$ cat config.mk
export PLATFORM = ihp-sg13g2
export DESIGN_NAME = gui_control
export DESIGN_NICKNAME = d
export VERILOG_FILES = /design/src/rtl/gui_control.sv
export SDC_FILE = /design/constraint.sdc
export NUM_CORES = 1
export LEC_CHECK = 0
export ABC_AREA = 1
export ABC_CLOCK_PERIOD_IN_PS = 1750
export BUFFER_PORTS_ARGS = -buffer_cell sg13g2_buf_2
export CAP_MARGIN = 20
export CORE_MARGIN = 22
export CORE_UTILIZATION = 60
export CTS_BUF_LIST = sg13g2_buf_4 sg13g2_buf_8 sg13g2_buf_16
export CTS_CLUSTER_DIAMETER = 60
export DETAILED_ROUTE_END_ITERATION = 6
export GPL_TIMING_DRIVEN = 0
export PLACE_DENSITY = 0.93
export SYNTH_ARGS = -nofsm -noshare
export SYNTH_HDL_FRONTEND = slang
export SYNTH_SLANG_ARGS = --single-unit
$ cat constraint.sdc
create_clock -name clk_in -period 1.75 [get_ports clk_in]
set_input_delay 0.2625 -clock clk_in [delete_from_list [all_inputs] [get_ports clk_in]]
set_output_delay 0.2625 -clock clk_in [all_outputs]
set_load 0.02 [all_outputs]
$ cat src/rtl/gui_control.sv
// Sidebar GUI controller: three auto-repeating buttons and pointer clicks drive the
// palette index and stroke width; clicks right of the sidebar are forwarded to the canvas.
module gui_control #(
  parameter int unsigned HOLD_CYCLES   = 37_125_000,
  parameter int unsigned REPEAT_CYCLES = 7_425_000
) (
  input  logic        clk_in,
  input  logic        rst_in,
  input  logic        btn_color,
  input  logic        btn_up,
  input  logic        btn_down,
  input  logic        click_valid,
  input  logic [10:0] click_x,
  input  logic [9:0]  click_y,
  output logic [3:0]  cursor_color,
  output logic [2:0]  stroke_width,
  output logic        canvas_click_valid,
  output logic [10:0] canvas_x,
  output logic [9:0]  canvas_y,
  output logic        settings_changed
);

  // state     | meaning
  // IDLE      | button released; a rising edge emits one step
  // WAIT_HOLD | first step done, counting towards the hold threshold
  // REPEAT    | auto-repeat, one step every REPEAT_CYCLES
  typedef enum logic [1:0] {
    IDLE      = 2'd0,
    WAIT_HOLD = 2'd1,
    REPEAT    = 2'd2
  } btn_state_t;

  localparam int unsigned NUM_BTN = 3;
  localparam int unsigned BTN_COLOR = 0;
  localparam int unsigned BTN_UP    = 1;
  localparam int unsigned BTN_DOWN  = 2;

  localparam logic [25:0] HOLD_LAST   = 26'(HOLD_CYCLES - 1);
  localparam logic [25:0] REPEAT_LAST = 26'(REPEAT_CYCLES - 1);

  logic [NUM_BTN-1:0] btn;
  logic [NUM_BTN-1:0] prev_q;
  logic [NUM_BTN-1:0] step;
  btn_state_t         state_q [NUM_BTN];
  btn_state_t         state_d [NUM_BTN];
  logic [25:0]        count_q [NUM_BTN];
  logic [25:0]        count_d [NUM_BTN];

  assign btn = {btn_down, btn_up, btn_color};

  always_ff @(posedge clk_in) begin
    if (rst_in) begin
      prev_q <= '0;
      for (int i = 0; i < NUM_BTN; i++) begin
        state_q[i] <= IDLE;
        count_q[i] <= '0;
      end
    end else begin
      prev_q <= btn;
      for (int i = 0; i < NUM_BTN; i++) begin
        state_q[i] <= state_d[i];
        count_q[i] <= count_d[i];
      end
    end
  end

  always_comb begin
    step = '0;
    for (int i = 0; i < NUM_BTN; i++) begin
      state_d[i] = state_q[i];
      count_d[i] = count_q[i];
      if (!btn[i]) begin
        state_d[i] = IDLE;
        count_d[i] = '0;
      end else begin
        case (state_q[i])
          IDLE: begin
            if (!prev_q[i]) begin
              step[i]    = 1'b1;
              state_d[i] = WAIT_HOLD;
              count_d[i] = '0;
            end
          end
          WAIT_HOLD: begin
            if (count_q[i] == HOLD_LAST) begin
              step[i]    = 1'b1;
              state_d[i] = REPEAT;
              count_d[i] = '0;
            end else begin
              count_d[i] = count_q[i] + 26'd1;
            end
          end
          REPEAT: begin
            if (count_q[i] == REPEAT_LAST) begin
              step[i]    = 1'b1;
              count_d[i] = '0;
            end else begin
              count_d[i] = count_q[i] + 26'd1;
            end
          end
          default: begin
            state_d[i] = IDLE;
            count_d[i] = '0;
          end
        endcase
      end
    end
  end

  // Click classification: everything at x <= 100 belongs to the sidebar
  logic       sidebar_click;
  logic       canvas_click;
  logic       color_click;
  logic       width_click;
  logic [2:0] click_width;

  always_comb begin
    sidebar_click = click_valid && (click_x <= 11'd100);
    canvas_click  = click_valid && (click_x > 11'd100);
    color_click   = sidebar_click
                    && (click_x >= 11'd20) && (click_x <= 11'd80)
                    && (click_y >= 10'd20) && (click_y <= 10'd80);
    width_click   = sidebar_click
                    && (click_x >= 11'd40) && (click_x <= 11'd60)
                    && (click_y >= 10'd610) && (click_y <= 10'd700);
    if (click_y >= 10'd680)      click_width = 3'd0;
    else if (click_y >= 10'd670) click_width = 3'd1;
    else if (click_y >= 10'd660) click_width = 3'd2;
    else if (click_y >= 10'd650) click_width = 3'd3;
    else if (click_y >= 10'd640) click_width = 3'd4;
    else if (click_y >= 10'd630) click_width = 3'd5;
    else if (click_y >= 10'd620) click_width = 3'd6;
    else                         click_width = 3'd7;
  end

  logic [3:0] color_d;
  logic [2:0] width_d;

  always_comb begin
    color_d = cursor_color;
    if (step[BTN_COLOR] || color_click) begin
      color_d = cursor_color + 4'd1;
    end
    width_d = stroke_width;
    if (width_click) begin
      width_d = click_width;
    end else if (step[BTN_UP] && !step[BTN_DOWN]) begin
      if (stroke_width != 3'd7) width_d = stroke_width + 3'd1;
    end else if (step[BTN_DOWN] && !step[BTN_UP]) begin
      if (stroke_width != 3'd0) width_d = stroke_width - 3'd1;
    end
  end

  always_ff @(posedge clk_in) begin
    if (rst_in) begin
      cursor_color       <= 4'd1;
      stroke_width       <= 3'd1;
      settings_changed   <= 1'b0;
      canvas_click_valid <= 1'b0;
      canvas_x           <= '0;
      canvas_y           <= '0;
    end else begin
      cursor_color       <= color_d;
      stroke_width       <= width_d;
      settings_changed   <= (color_d != cursor_color) || (width_d != stroke_width);
      canvas_click_valid <= canvas_click;
      if (canvas_click) begin
        canvas_x <= click_x;
        canvas_y <= click_y;
      end
    end
  end

endmodule
==> impl_summary.log, run 1 <==
[metrics] kind of launch point of the worst setup path: flip-flop
[metrics] Avg Cell Area, Syn: around 14 sq um
[metrics] Reg2Reg Setup Slack: -0.13 ns
[metrics] Avg WL per Cell: 22.6 um
[metrics] fraction of post-synthesis cell area in the top cell type by area: 0.478
[metrics] Switch Pwr: about 0.0014 W
[metrics] Placed Instances: about 1100
[metrics] Yosys reg bits: between 100 and 150
[metrics] global-route wire length before repair: 38700 um
[metrics] cell count after synthesis: 879
[metrics] nets: 1188
[metrics] max-fanout violation count: 1
[metrics] vias after detailed routing: 6950
[metrics] TritonCTS clock tree: done
[metrics] maximum count of clock buffers along a single path: 3
[metrics] routed wire length on Metal4: about 2000 um
[metrics] latest clock arrival within the worst-skew pair: 0.37 ns
[metrics] total routed wirelength: 26400 um
[metrics] type of the setup path with the least slack: reg2reg
[metrics] ys flop type: sg13g2_dfrbpq_1
[metrics] worst reg-to-reg path cell count: 17
[metrics] length of routed wiring on Metal2: 14000 um
[metrics] count of pins over their slew limit: 0
[metrics] worst supply voltage drop on vdd: 7360 uV
[metrics] number of well-tap cells placed: 0
[metrics] endpoint arrival time on the critical path: around 2.1 ns
[metrics] Antenna Cells: 0
[metrics] peak clock frequency supported by timing: approximately 530 MHz
[metrics] count of unique library cells instantiated by Yosys: 34
[metrics] remaining global-route overflow: 0
[metrics] floorplan die height: 185 um
[metrics] final estimated routing congestion in global placement: 0.538
[metrics] pin count of the biggest net entering global routing: 17
[metrics] overall die width: roughly 190 um
[metrics] setup repair after global routing missed its margin: true
[metrics] final non-filler cell total: roughly 1200
[metrics] estimated wirelength of the detail-placed design: 17100 um
[metrics] IO Port Bufs: 55
[metrics] Inserted Clock Buffers: 49
[metrics] # hold bufs at CTS: 0
[metrics] number of cell rows: 37
[metrics] Worst slew margin: 0.787
[metrics] sequential-to-total area share from yosys stat: 0.478
[metrics] die area: 34300 sq um
[metrics] number of global-route vias before repair: 6323
[metrics] Internal: 0.00654 W
[metrics] Comb power frac: 0.050
[metrics] worst reg2reg path endpoint: count_q[0][48]
[metrics] Synth-to-Final Area Change: 29.4%
[metrics] overall global routing resource usage: 0.0964
[metrics] worst slew pin tran: 0.534 ns
[metrics] Clk Tree Root Cell: sg13g2_buf_8
[metrics] count of yosys warnings during synthesis: 3
[metrics] Initial Util: 0.607
[metrics] CP max FO: 4
[metrics] failing checks: fanout limit, setup timing
[metrics] core region area: 19700 sq um
[metrics] fraction of power spent switching nets: 0.174
[metrics] hold path cells: 3
[metrics] final period utilization: 1.07
[metrics] setup violators final: 13
[metrics] status: finished, violations left
[metrics] static leakage power: roughly 380 nW
[metrics] detailed router's first-iteration violation count: around 570
[metrics] worst hold slack: 0.0953 ns
[metrics] Cell Pwr Density: 511 nW/um^2
[metrics] drc violations: 0
[metrics] fraction of layout instances using a drive strength above 1: 0.164
[metrics] fin worst setup slack: -0.130 ns
[metrics] Tightest Hold Check Type: in2reg
[metrics] leading cell types in the layout, fill and taps excluded: sg13g2_inv_1, sg13g2_nand2_1, sg13g2_tiehi
[metrics] final hold violation count: 0
[metrics] sequential cell fraction of total power: 0.469
[metrics] number of max-cap violations: 0
[metrics] length of routed Metal3 wiring: 10300 um
[metrics] Data required, critical path: slightly below 2 ns
[metrics] cell type with the largest total area after synthesis: sg13g2_dfrbpq_1
[metrics] Tmin final: 1.88 ns
[metrics] antenna violations before repair: 0
[metrics] Routed Antenna Nets: 0
[metrics] clock network fraction of design power: 0.481
[metrics] top-level I/O count: 57
[metrics] post-place setup slack: -0.140 ns
[metrics] clock skew after layout: 0.0128 ns
[metrics] element type at the critical path end: flip-flop
[metrics] number of vias per cell: around 5.9
[metrics] clock slew at the register clock pins of the worst setup and hold paths: around 0.02 ns
[metrics] Worst Hold Endpoint: prev_q[0]
[metrics] reg-to-reg critical path startpoint: count_q[0][26]
[metrics] top area cells in the synthesized netlist: sg13g2_dfrbpq_1, sg13g2_nand2_1, sg13g2_nor2_1
[metrics] min-delay src: btn_color
[metrics] Cell Area, Synth: around 12000 sq um
[metrics] H-tree levels: 5
[metrics] number of iterations in the first detailed-routing pass: 5
[metrics] most common cell after layout, fill and taps aside: sg13g2_inv_1
[metrics] TritonCTS sink count: roughly 120
## power groups by stage
stage,Sequential [W],Combinational [W],Clock (W)
3_3_place_gp,0.00374,0.000347,0
6_report,0.00371,0.000394,0.00381
2_1_floorplan,0.00376,0.000200,0
3_5_place_dp,0.00374,0.000363,0
4_1_cts,0.00371,0.000371,0.00381
5_1_grt,0.00372,0.000436,0.00398
## cell type report
class                   count  area [sq um]
plain buffers              17           132
inverters                 136           784
tie cells                 117           849
repair buffers            115           956
flip-flops and latches    117          5750
multi-input cells         608          5470
clock inverters            11          59.9
fillers                   743          4230
clock buffers              49          1500
## logic make-up after synthesis
kind of cell              Yosys count  synth area share
other                               1          0.000606
DFF                               117             0.478
buffers and inverters             153            0.0760
xor gates and xnor gates           10            0.0121
and+or+nand+nor                   457             0.319
AOI/OAI and AO/OA                 141             0.114
## flip-flops by register name, summed over array words and instances, names as in the netlist
name	count
canvas_y	10
state_q	6
stroke_width	3
canvas_click_valid	1
cursor_color	4
canvas_x	11
settings_changed	1
prev_q	3
count_q	78
## synth_stat cells, types with 2 or more instances
master / instances
sg13g2_nor2b_1: 11
sg13g2_o21ai_1: 48
sg13g2_a21o_1: 9
sg13g2_nand2_2: 10
sg13g2_nor3_2: 3
sg13g2_xor2_1: 2
sg13g2_inv_4: 4
sg13g2_and2_1: 2
sg13g2_nor2_2: 6
sg13g2_and3_1: 5
sg13g2_a21oi_1: 73
sg13g2_nor4_1: 7
sg13g2_inv_2: 2
sg13g2_nand2_1: 130
sg13g2_inv_1: 129
sg13g2_nand3b_1: 7
sg13g2_a22oi_1: 3
sg13g2_nor3_1: 68
sg13g2_nand2b_1: 12
sg13g2_dfrbpq_1: 117
sg13g2_nand4_1: 10
sg13g2_nor2_1: 129
sg13g2_a221oi_1: 7
sg13g2_nor2b_2: 2
sg13g2_nand3_1: 53
sg13g2_buf_1: 15
sg13g2_xnor2_1: 8
## per-stage QoR
step           setup TNS (ns)  total power [W]  cell area, sq um  utilization
2_1_floorplan               0          0.00396             12800            -
3_3_place_gp           -0.129          0.00408             13300        0.675
3_5_place_dp           -0.580          0.00410             13400        0.680
4_1_cts                     0          0.00789             15200        0.768
5_1_grt                 -2.07          0.00813             15500        0.786
6_report                -1.01          0.00792             15500        0.786
## worst max path at each step
stage | cells after the start | endpoint | startpoint | slack, ns
final | 17 | count_q[0][48] | count_q[0][26] | -0.13
after global routing | 16 | settings_changed | count_q[0][34] | -0.24
after CTS | 17 | count_q[0][50] | count_q[0][27] | 0.003
after detailed placement | 17 | count_q[0][50] | count_q[0][27] | -0.14
after global placement | 17 | count_q[0][50] | count_q[0][26] | -0.06
after floorplan | 17 | count_q[0][50] | count_q[0][26] | 0.17
## metal layers
layer | share of wire | global-route usage
Metal2 | 0.53 | 0.260
Metal3 | 0.39 | 0.138
Metal4 | 0.076 | 0.00279
Metal5 | 0.0021 | 0
## worst max-delay path: stages, from the launching register on
cell and delay (ns):
sg13g2_dfrbpq_2 0.19, sg13g2_nand2_2 0.07, sg13g2_nor2b_2 0.13, sg13g2_nand2_2 0.11
sg13g2_nor4_2 0.18, sg13g2_nand2_2 0.11, sg13g2_nor2_2 0.08, sg13g2_nand2_2 0.06
sg13g2_nor2_2 0.07, sg13g2_nand2_2 0.07, sg13g2_nor2_2 0.12, sg13g2_nand2_2 0.12
sg13g2_inv_4 0.05, sg13g2_buf_2 0.08, sg13g2_nand2_2 0.05, sg13g2_nand2_1 0.04
sg13g2_nand3_1 0.12, sg13g2_a21oi_2 0.10
## what timing repair did
action	in CTS	in global routing
endpoints found under the setup margin	17	28
gates resized for setup	7	46
setup buffers	19	31
pin swaps	9	33
Note: power is estimated with default switching activity, not from simulation.
==> inputs of run 2 (changes only) <==
- ABC_CLOCK_PERIOD_IN_PS: 1750 -> 1580
- CORE_UTILIZATION: 60 -> 51
- GPL_ROUTABILITY_DRIVEN: unset -> 0
- PLACE_DENSITY: 0.93 -> 0.85
- clock period: 1.75 -> 1.58 ns (I/O delays scaled with it)
==> impl_summary.log, run 2 (synthesized netlist as in run 1, its figures left out) <==
[metrics] overall die width: 197 um (was 185 um)
[metrics] Synth-to-Final Area Change: 38.8% (was 29.4%)
[metrics] kind of launch point of the worst setup path: flip-flop (unchanged)
[metrics] number of max-cap violations: 0 (unchanged)
[metrics] final non-filler cell total: 1278 (was 1170)
[metrics] element type at the critical path end: flip-flop (unchanged)
[metrics] Inserted Clock Buffers: 49 (unchanged)
[metrics] Worst Path Buf+Inv: 3 (was 2)
[metrics] top-level I/O count: 57 (unchanged)
[metrics] register with the most flip-flops: count_q (unchanged)
[metrics] Tightest Hold Check Type: in2reg (unchanged)
[metrics] number of vias per cell: 5.95 (was 5.94)
[metrics] Placed Instances: 1063 (unchanged)
[metrics] estimated wirelength of the detail-placed design: 17100 um (about the same)
[metrics] final hold violation count: 0 (unchanged)
[metrics] status: finished, violations left (unchanged)
[metrics] peak clock frequency supported by timing: 537 MHz (was 532 MHz)
[metrics] remaining global-route overflow: 0 (unchanged)
[metrics] Initial Util: 0.518 (was 0.607)
[metrics] setup total negative slack: -3.71 ns (was -1.01 ns)
[metrics] CP max FO: 4 (unchanged)
[metrics] Tmin final: 1.86 ns (was 1.88 ns)
[metrics] clock skew after layout: 0.0154 ns (was 0.0128 ns)
[metrics] TritonCTS clock tree: done (unchanged)
[metrics] setup repair after global routing missed its margin: true (unchanged)
[metrics] Data required, critical path: 1.82 ns (was 1.99 ns)
[metrics] antenna violations before repair: 0 (unchanged)
[metrics] Largest register FFs: 78 (unchanged)
[metrics] worst slew pin tran: 0.418 ns (was 0.534 ns)
[metrics] final period utilization: 1.18 (was 1.07)
[metrics] H-tree levels: 5 (unchanged)
[metrics] core region area: 23200 sq um (was 19700 sq um)
[metrics] worst hold slack: 0.0744 ns (was 0.0953 ns)
[metrics] Antenna Cells: 0 (unchanged)
[metrics] Largest stage delay, worst path: 0.19 ns (about the same)
[metrics] maximum count of clock buffers along a single path: 3 (unchanged)
[metrics] number of iterations in the first detailed-routing pass: 5 (unchanged)
[metrics] placed standard-cell area: 13400 sq um (unchanged)
[metrics] Clk Tree Root Cell: sg13g2_buf_8 (unchanged)
[metrics] IO Port Bufs: 55 (unchanged)
[metrics] largest registers in the final layout: count_q: 78 flops, canvas_x: 11 flops, canvas_y: 10 flops (unchanged)
[metrics] fraction of layout instances using a drive strength above 1: 0.214 (was 0.164)
[metrics] Most common cell on crit path: sg13g2_nand2_2 (unchanged)
[metrics] number of well-tap cells placed: 0 (unchanged)
[metrics] vias after detailed routing: 7598 (was 6950)
[metrics] latest clock arrival within the worst-skew pair: 0.37 ns (about the same)
[metrics] most common cell after layout, fill and taps aside: sg13g2_buf_1 (was sg13g2_inv_1)
[metrics] Avg WL per Cell: 23.0 um (was 22.6 um)
[metrics] slowest stage cell on the critical path: sg13g2_dfrbpq_2 (unchanged)
[metrics] pin count of the biggest net entering global routing: 17 (unchanged)
[metrics] fin worst setup slack: -0.283 ns (was -0.130 ns)
[metrics] drc violations: 0 (unchanged)
[metrics] global-route wire length before repair: 40500 um (was 38700 um)
[metrics] max-fanout violation count: 1 (unchanged)
[metrics] count of pins over their slew limit: 0 (unchanged)
[metrics] Worst slew margin: 0.833 (was 0.787)
[metrics] TritonCTS sink count: 117 (unchanged)
[metrics] detailed router's first-iteration violation count: 607 (was 565)
[metrics] Cell Pwr Density: 532 nW/um^2 (was 511 nW/um^2)
[metrics] post-layout instance area: 16600 sq um (was 15500 sq um)
[metrics] endpoint arrival time on the critical path: 2.10 ns (was 2.12 ns)
[metrics] die area: 38900 sq um (was 34300 sq um)
[metrics] sequence of cells on the critical path: nand2_2 > nor2b_2 > nand2_2 > nor4_2 > buf_1 > nand2_2 > nor2_2 > nand2_2 > nor2_2 > nand2_2 > nor2_2 > nand2_2 > inv_4 > nand3_1 > buf_2 > nand2_2 > nand3_1 > a21oi_1 (was nand2_2 > nor2b_2 > nand2_2 > nor4_2 > nand2_2 > nor2_2 > nand2_2 > nor2_2 > nand2_2 > nor2_2 > nand2_2 > inv_4 > buf_2 > nand2_2 > nand2_1 > nand3_1 > a21oi_2)
[metrics] type of the setup path with the least slack: reg2reg (unchanged)
[metrics] # hold bufs at CTS: 0 (unchanged)
[metrics] setup violators final: 25 (was 13)
[metrics] Routed Antenna Nets: 0 (unchanged)
[metrics] leading cell types in the layout, fill and taps excluded: sg13g2_buf_1, sg13g2_inv_1, sg13g2_tiehi (was sg13g2_inv_1, sg13g2_nand2_1, sg13g2_tiehi)
[metrics] number of global-route vias before repair: 6667 (was 6323)
[metrics] static leakage power: 532 nW (was 381 nW)
[metrics] number of cell rows: 40 (was 37)
[metrics] failing checks: fanout limit, setup timing (unchanged)
[metrics] overall global routing resource usage: 0.0884 (was 0.0964)
[metrics] nets: 1296 (was 1188)
[metrics] Top Family by Delay on Critical Path: simple AND/OR/NAND/NOR gates (unchanged)
[metrics] clock slew at the register clock pins of the worst setup and hold paths: 0.03 ns (was 0.02 ns)
[metrics] total routed wirelength: 29400 um (was 26400 um)
[metrics] floorplan die height: 197 um (was 185 um)
[metrics] worst supply voltage drop on vdd: 11300 uV (was 7360 uV)
run 2: layer usage:
layer	up-vias	part of all wire	wire, um	track usage
Metal5	-	0.0024	71	0
Metal3	525	0.38	11300	0.128
Metal4	11	0.11	3220	0.00172
Metal2	3426	0.51	14900	0.236
Metal1	3636	-	-	-
run 2: worst reg2reg max path, stage by stage (launching register included):
cell and delay [ns]:
sg13g2_dfrbpq_2 0.19, sg13g2_nand2_2 0.07, sg13g2_nor2b_2 0.09, sg13g2_nand2_2 0.09
sg13g2_nor4_2 0.13, sg13g2_buf_1 0.12, sg13g2_nand2_2 0.06, sg13g2_nor2_2 0.06
sg13g2_nand2_2 0.06, sg13g2_nor2_2 0.09, sg13g2_nand2_2 0.07, sg13g2_nor2_2 0.11
sg13g2_nand2_2 0.10, sg13g2_inv_4 0.05, sg13g2_nand3_1 0.10, sg13g2_buf_2 0.11
sg13g2_nand2_2 0.03, sg13g2_nand3_1 0.10, sg13g2_a21oi_1 0.10
run 2: path summary, 6_finish.rpt:
path / start / cells past startpoint / end / slack [ns]
worst max-delay path: count_q[0][27] / 18 / count_q[0][49] / -0.28
worst max register to register: count_q[0][27] / 18 / count_q[0][49] / -0.28
worst min-delay path: btn_color / 3 / prev_q[0] / 0.07
worst min register to register: canvas_y[8] / 2 / canvas_y[8] / 0.28
run 2: metrics by stage:
stage / setup slack (ns) / util / power, W
finish: -0.283 / 0.718 / 0.00885
global route: -0.384 / 0.718 / 0.00907
CTS: -0.0860 / 0.684 / 0.00878
detailed placement: -0.314 / 0.580 / 0.00455
global placement: -0.239 / 0.575 / 0.00453
floorplan: -0.00386 / - / 0.00439
run 2: layout make-up:
type / instances / area, sq um
flip-flops and latches: 117 / 5780
tie cells: 117 / 849
multi-input cells: 608 / 5710
repair buffers: 223 / 1800
clock inverters: 11 / 59.9
inverters: 136 / 800
plain buffers: 17 / 132
clock buffers: 49 / 1500
fillers: 984 / 6520
run 2: what timing repair did:
action,in CTS,in global routing
hold endpoints to repair,0,0
pin swaps,32,57
setup buffers,94,132
endpoints found under the setup margin,29,55
resized for setup,47,89
run 2: where the power goes:
group / internal [W] / switching (W)
Combinational: 0.000155 / 0.000326
Clock: 0.00302 / 0.00123
Sequential: 0.00409 / 0.0000272
Total: 0.00726 / 0.00158
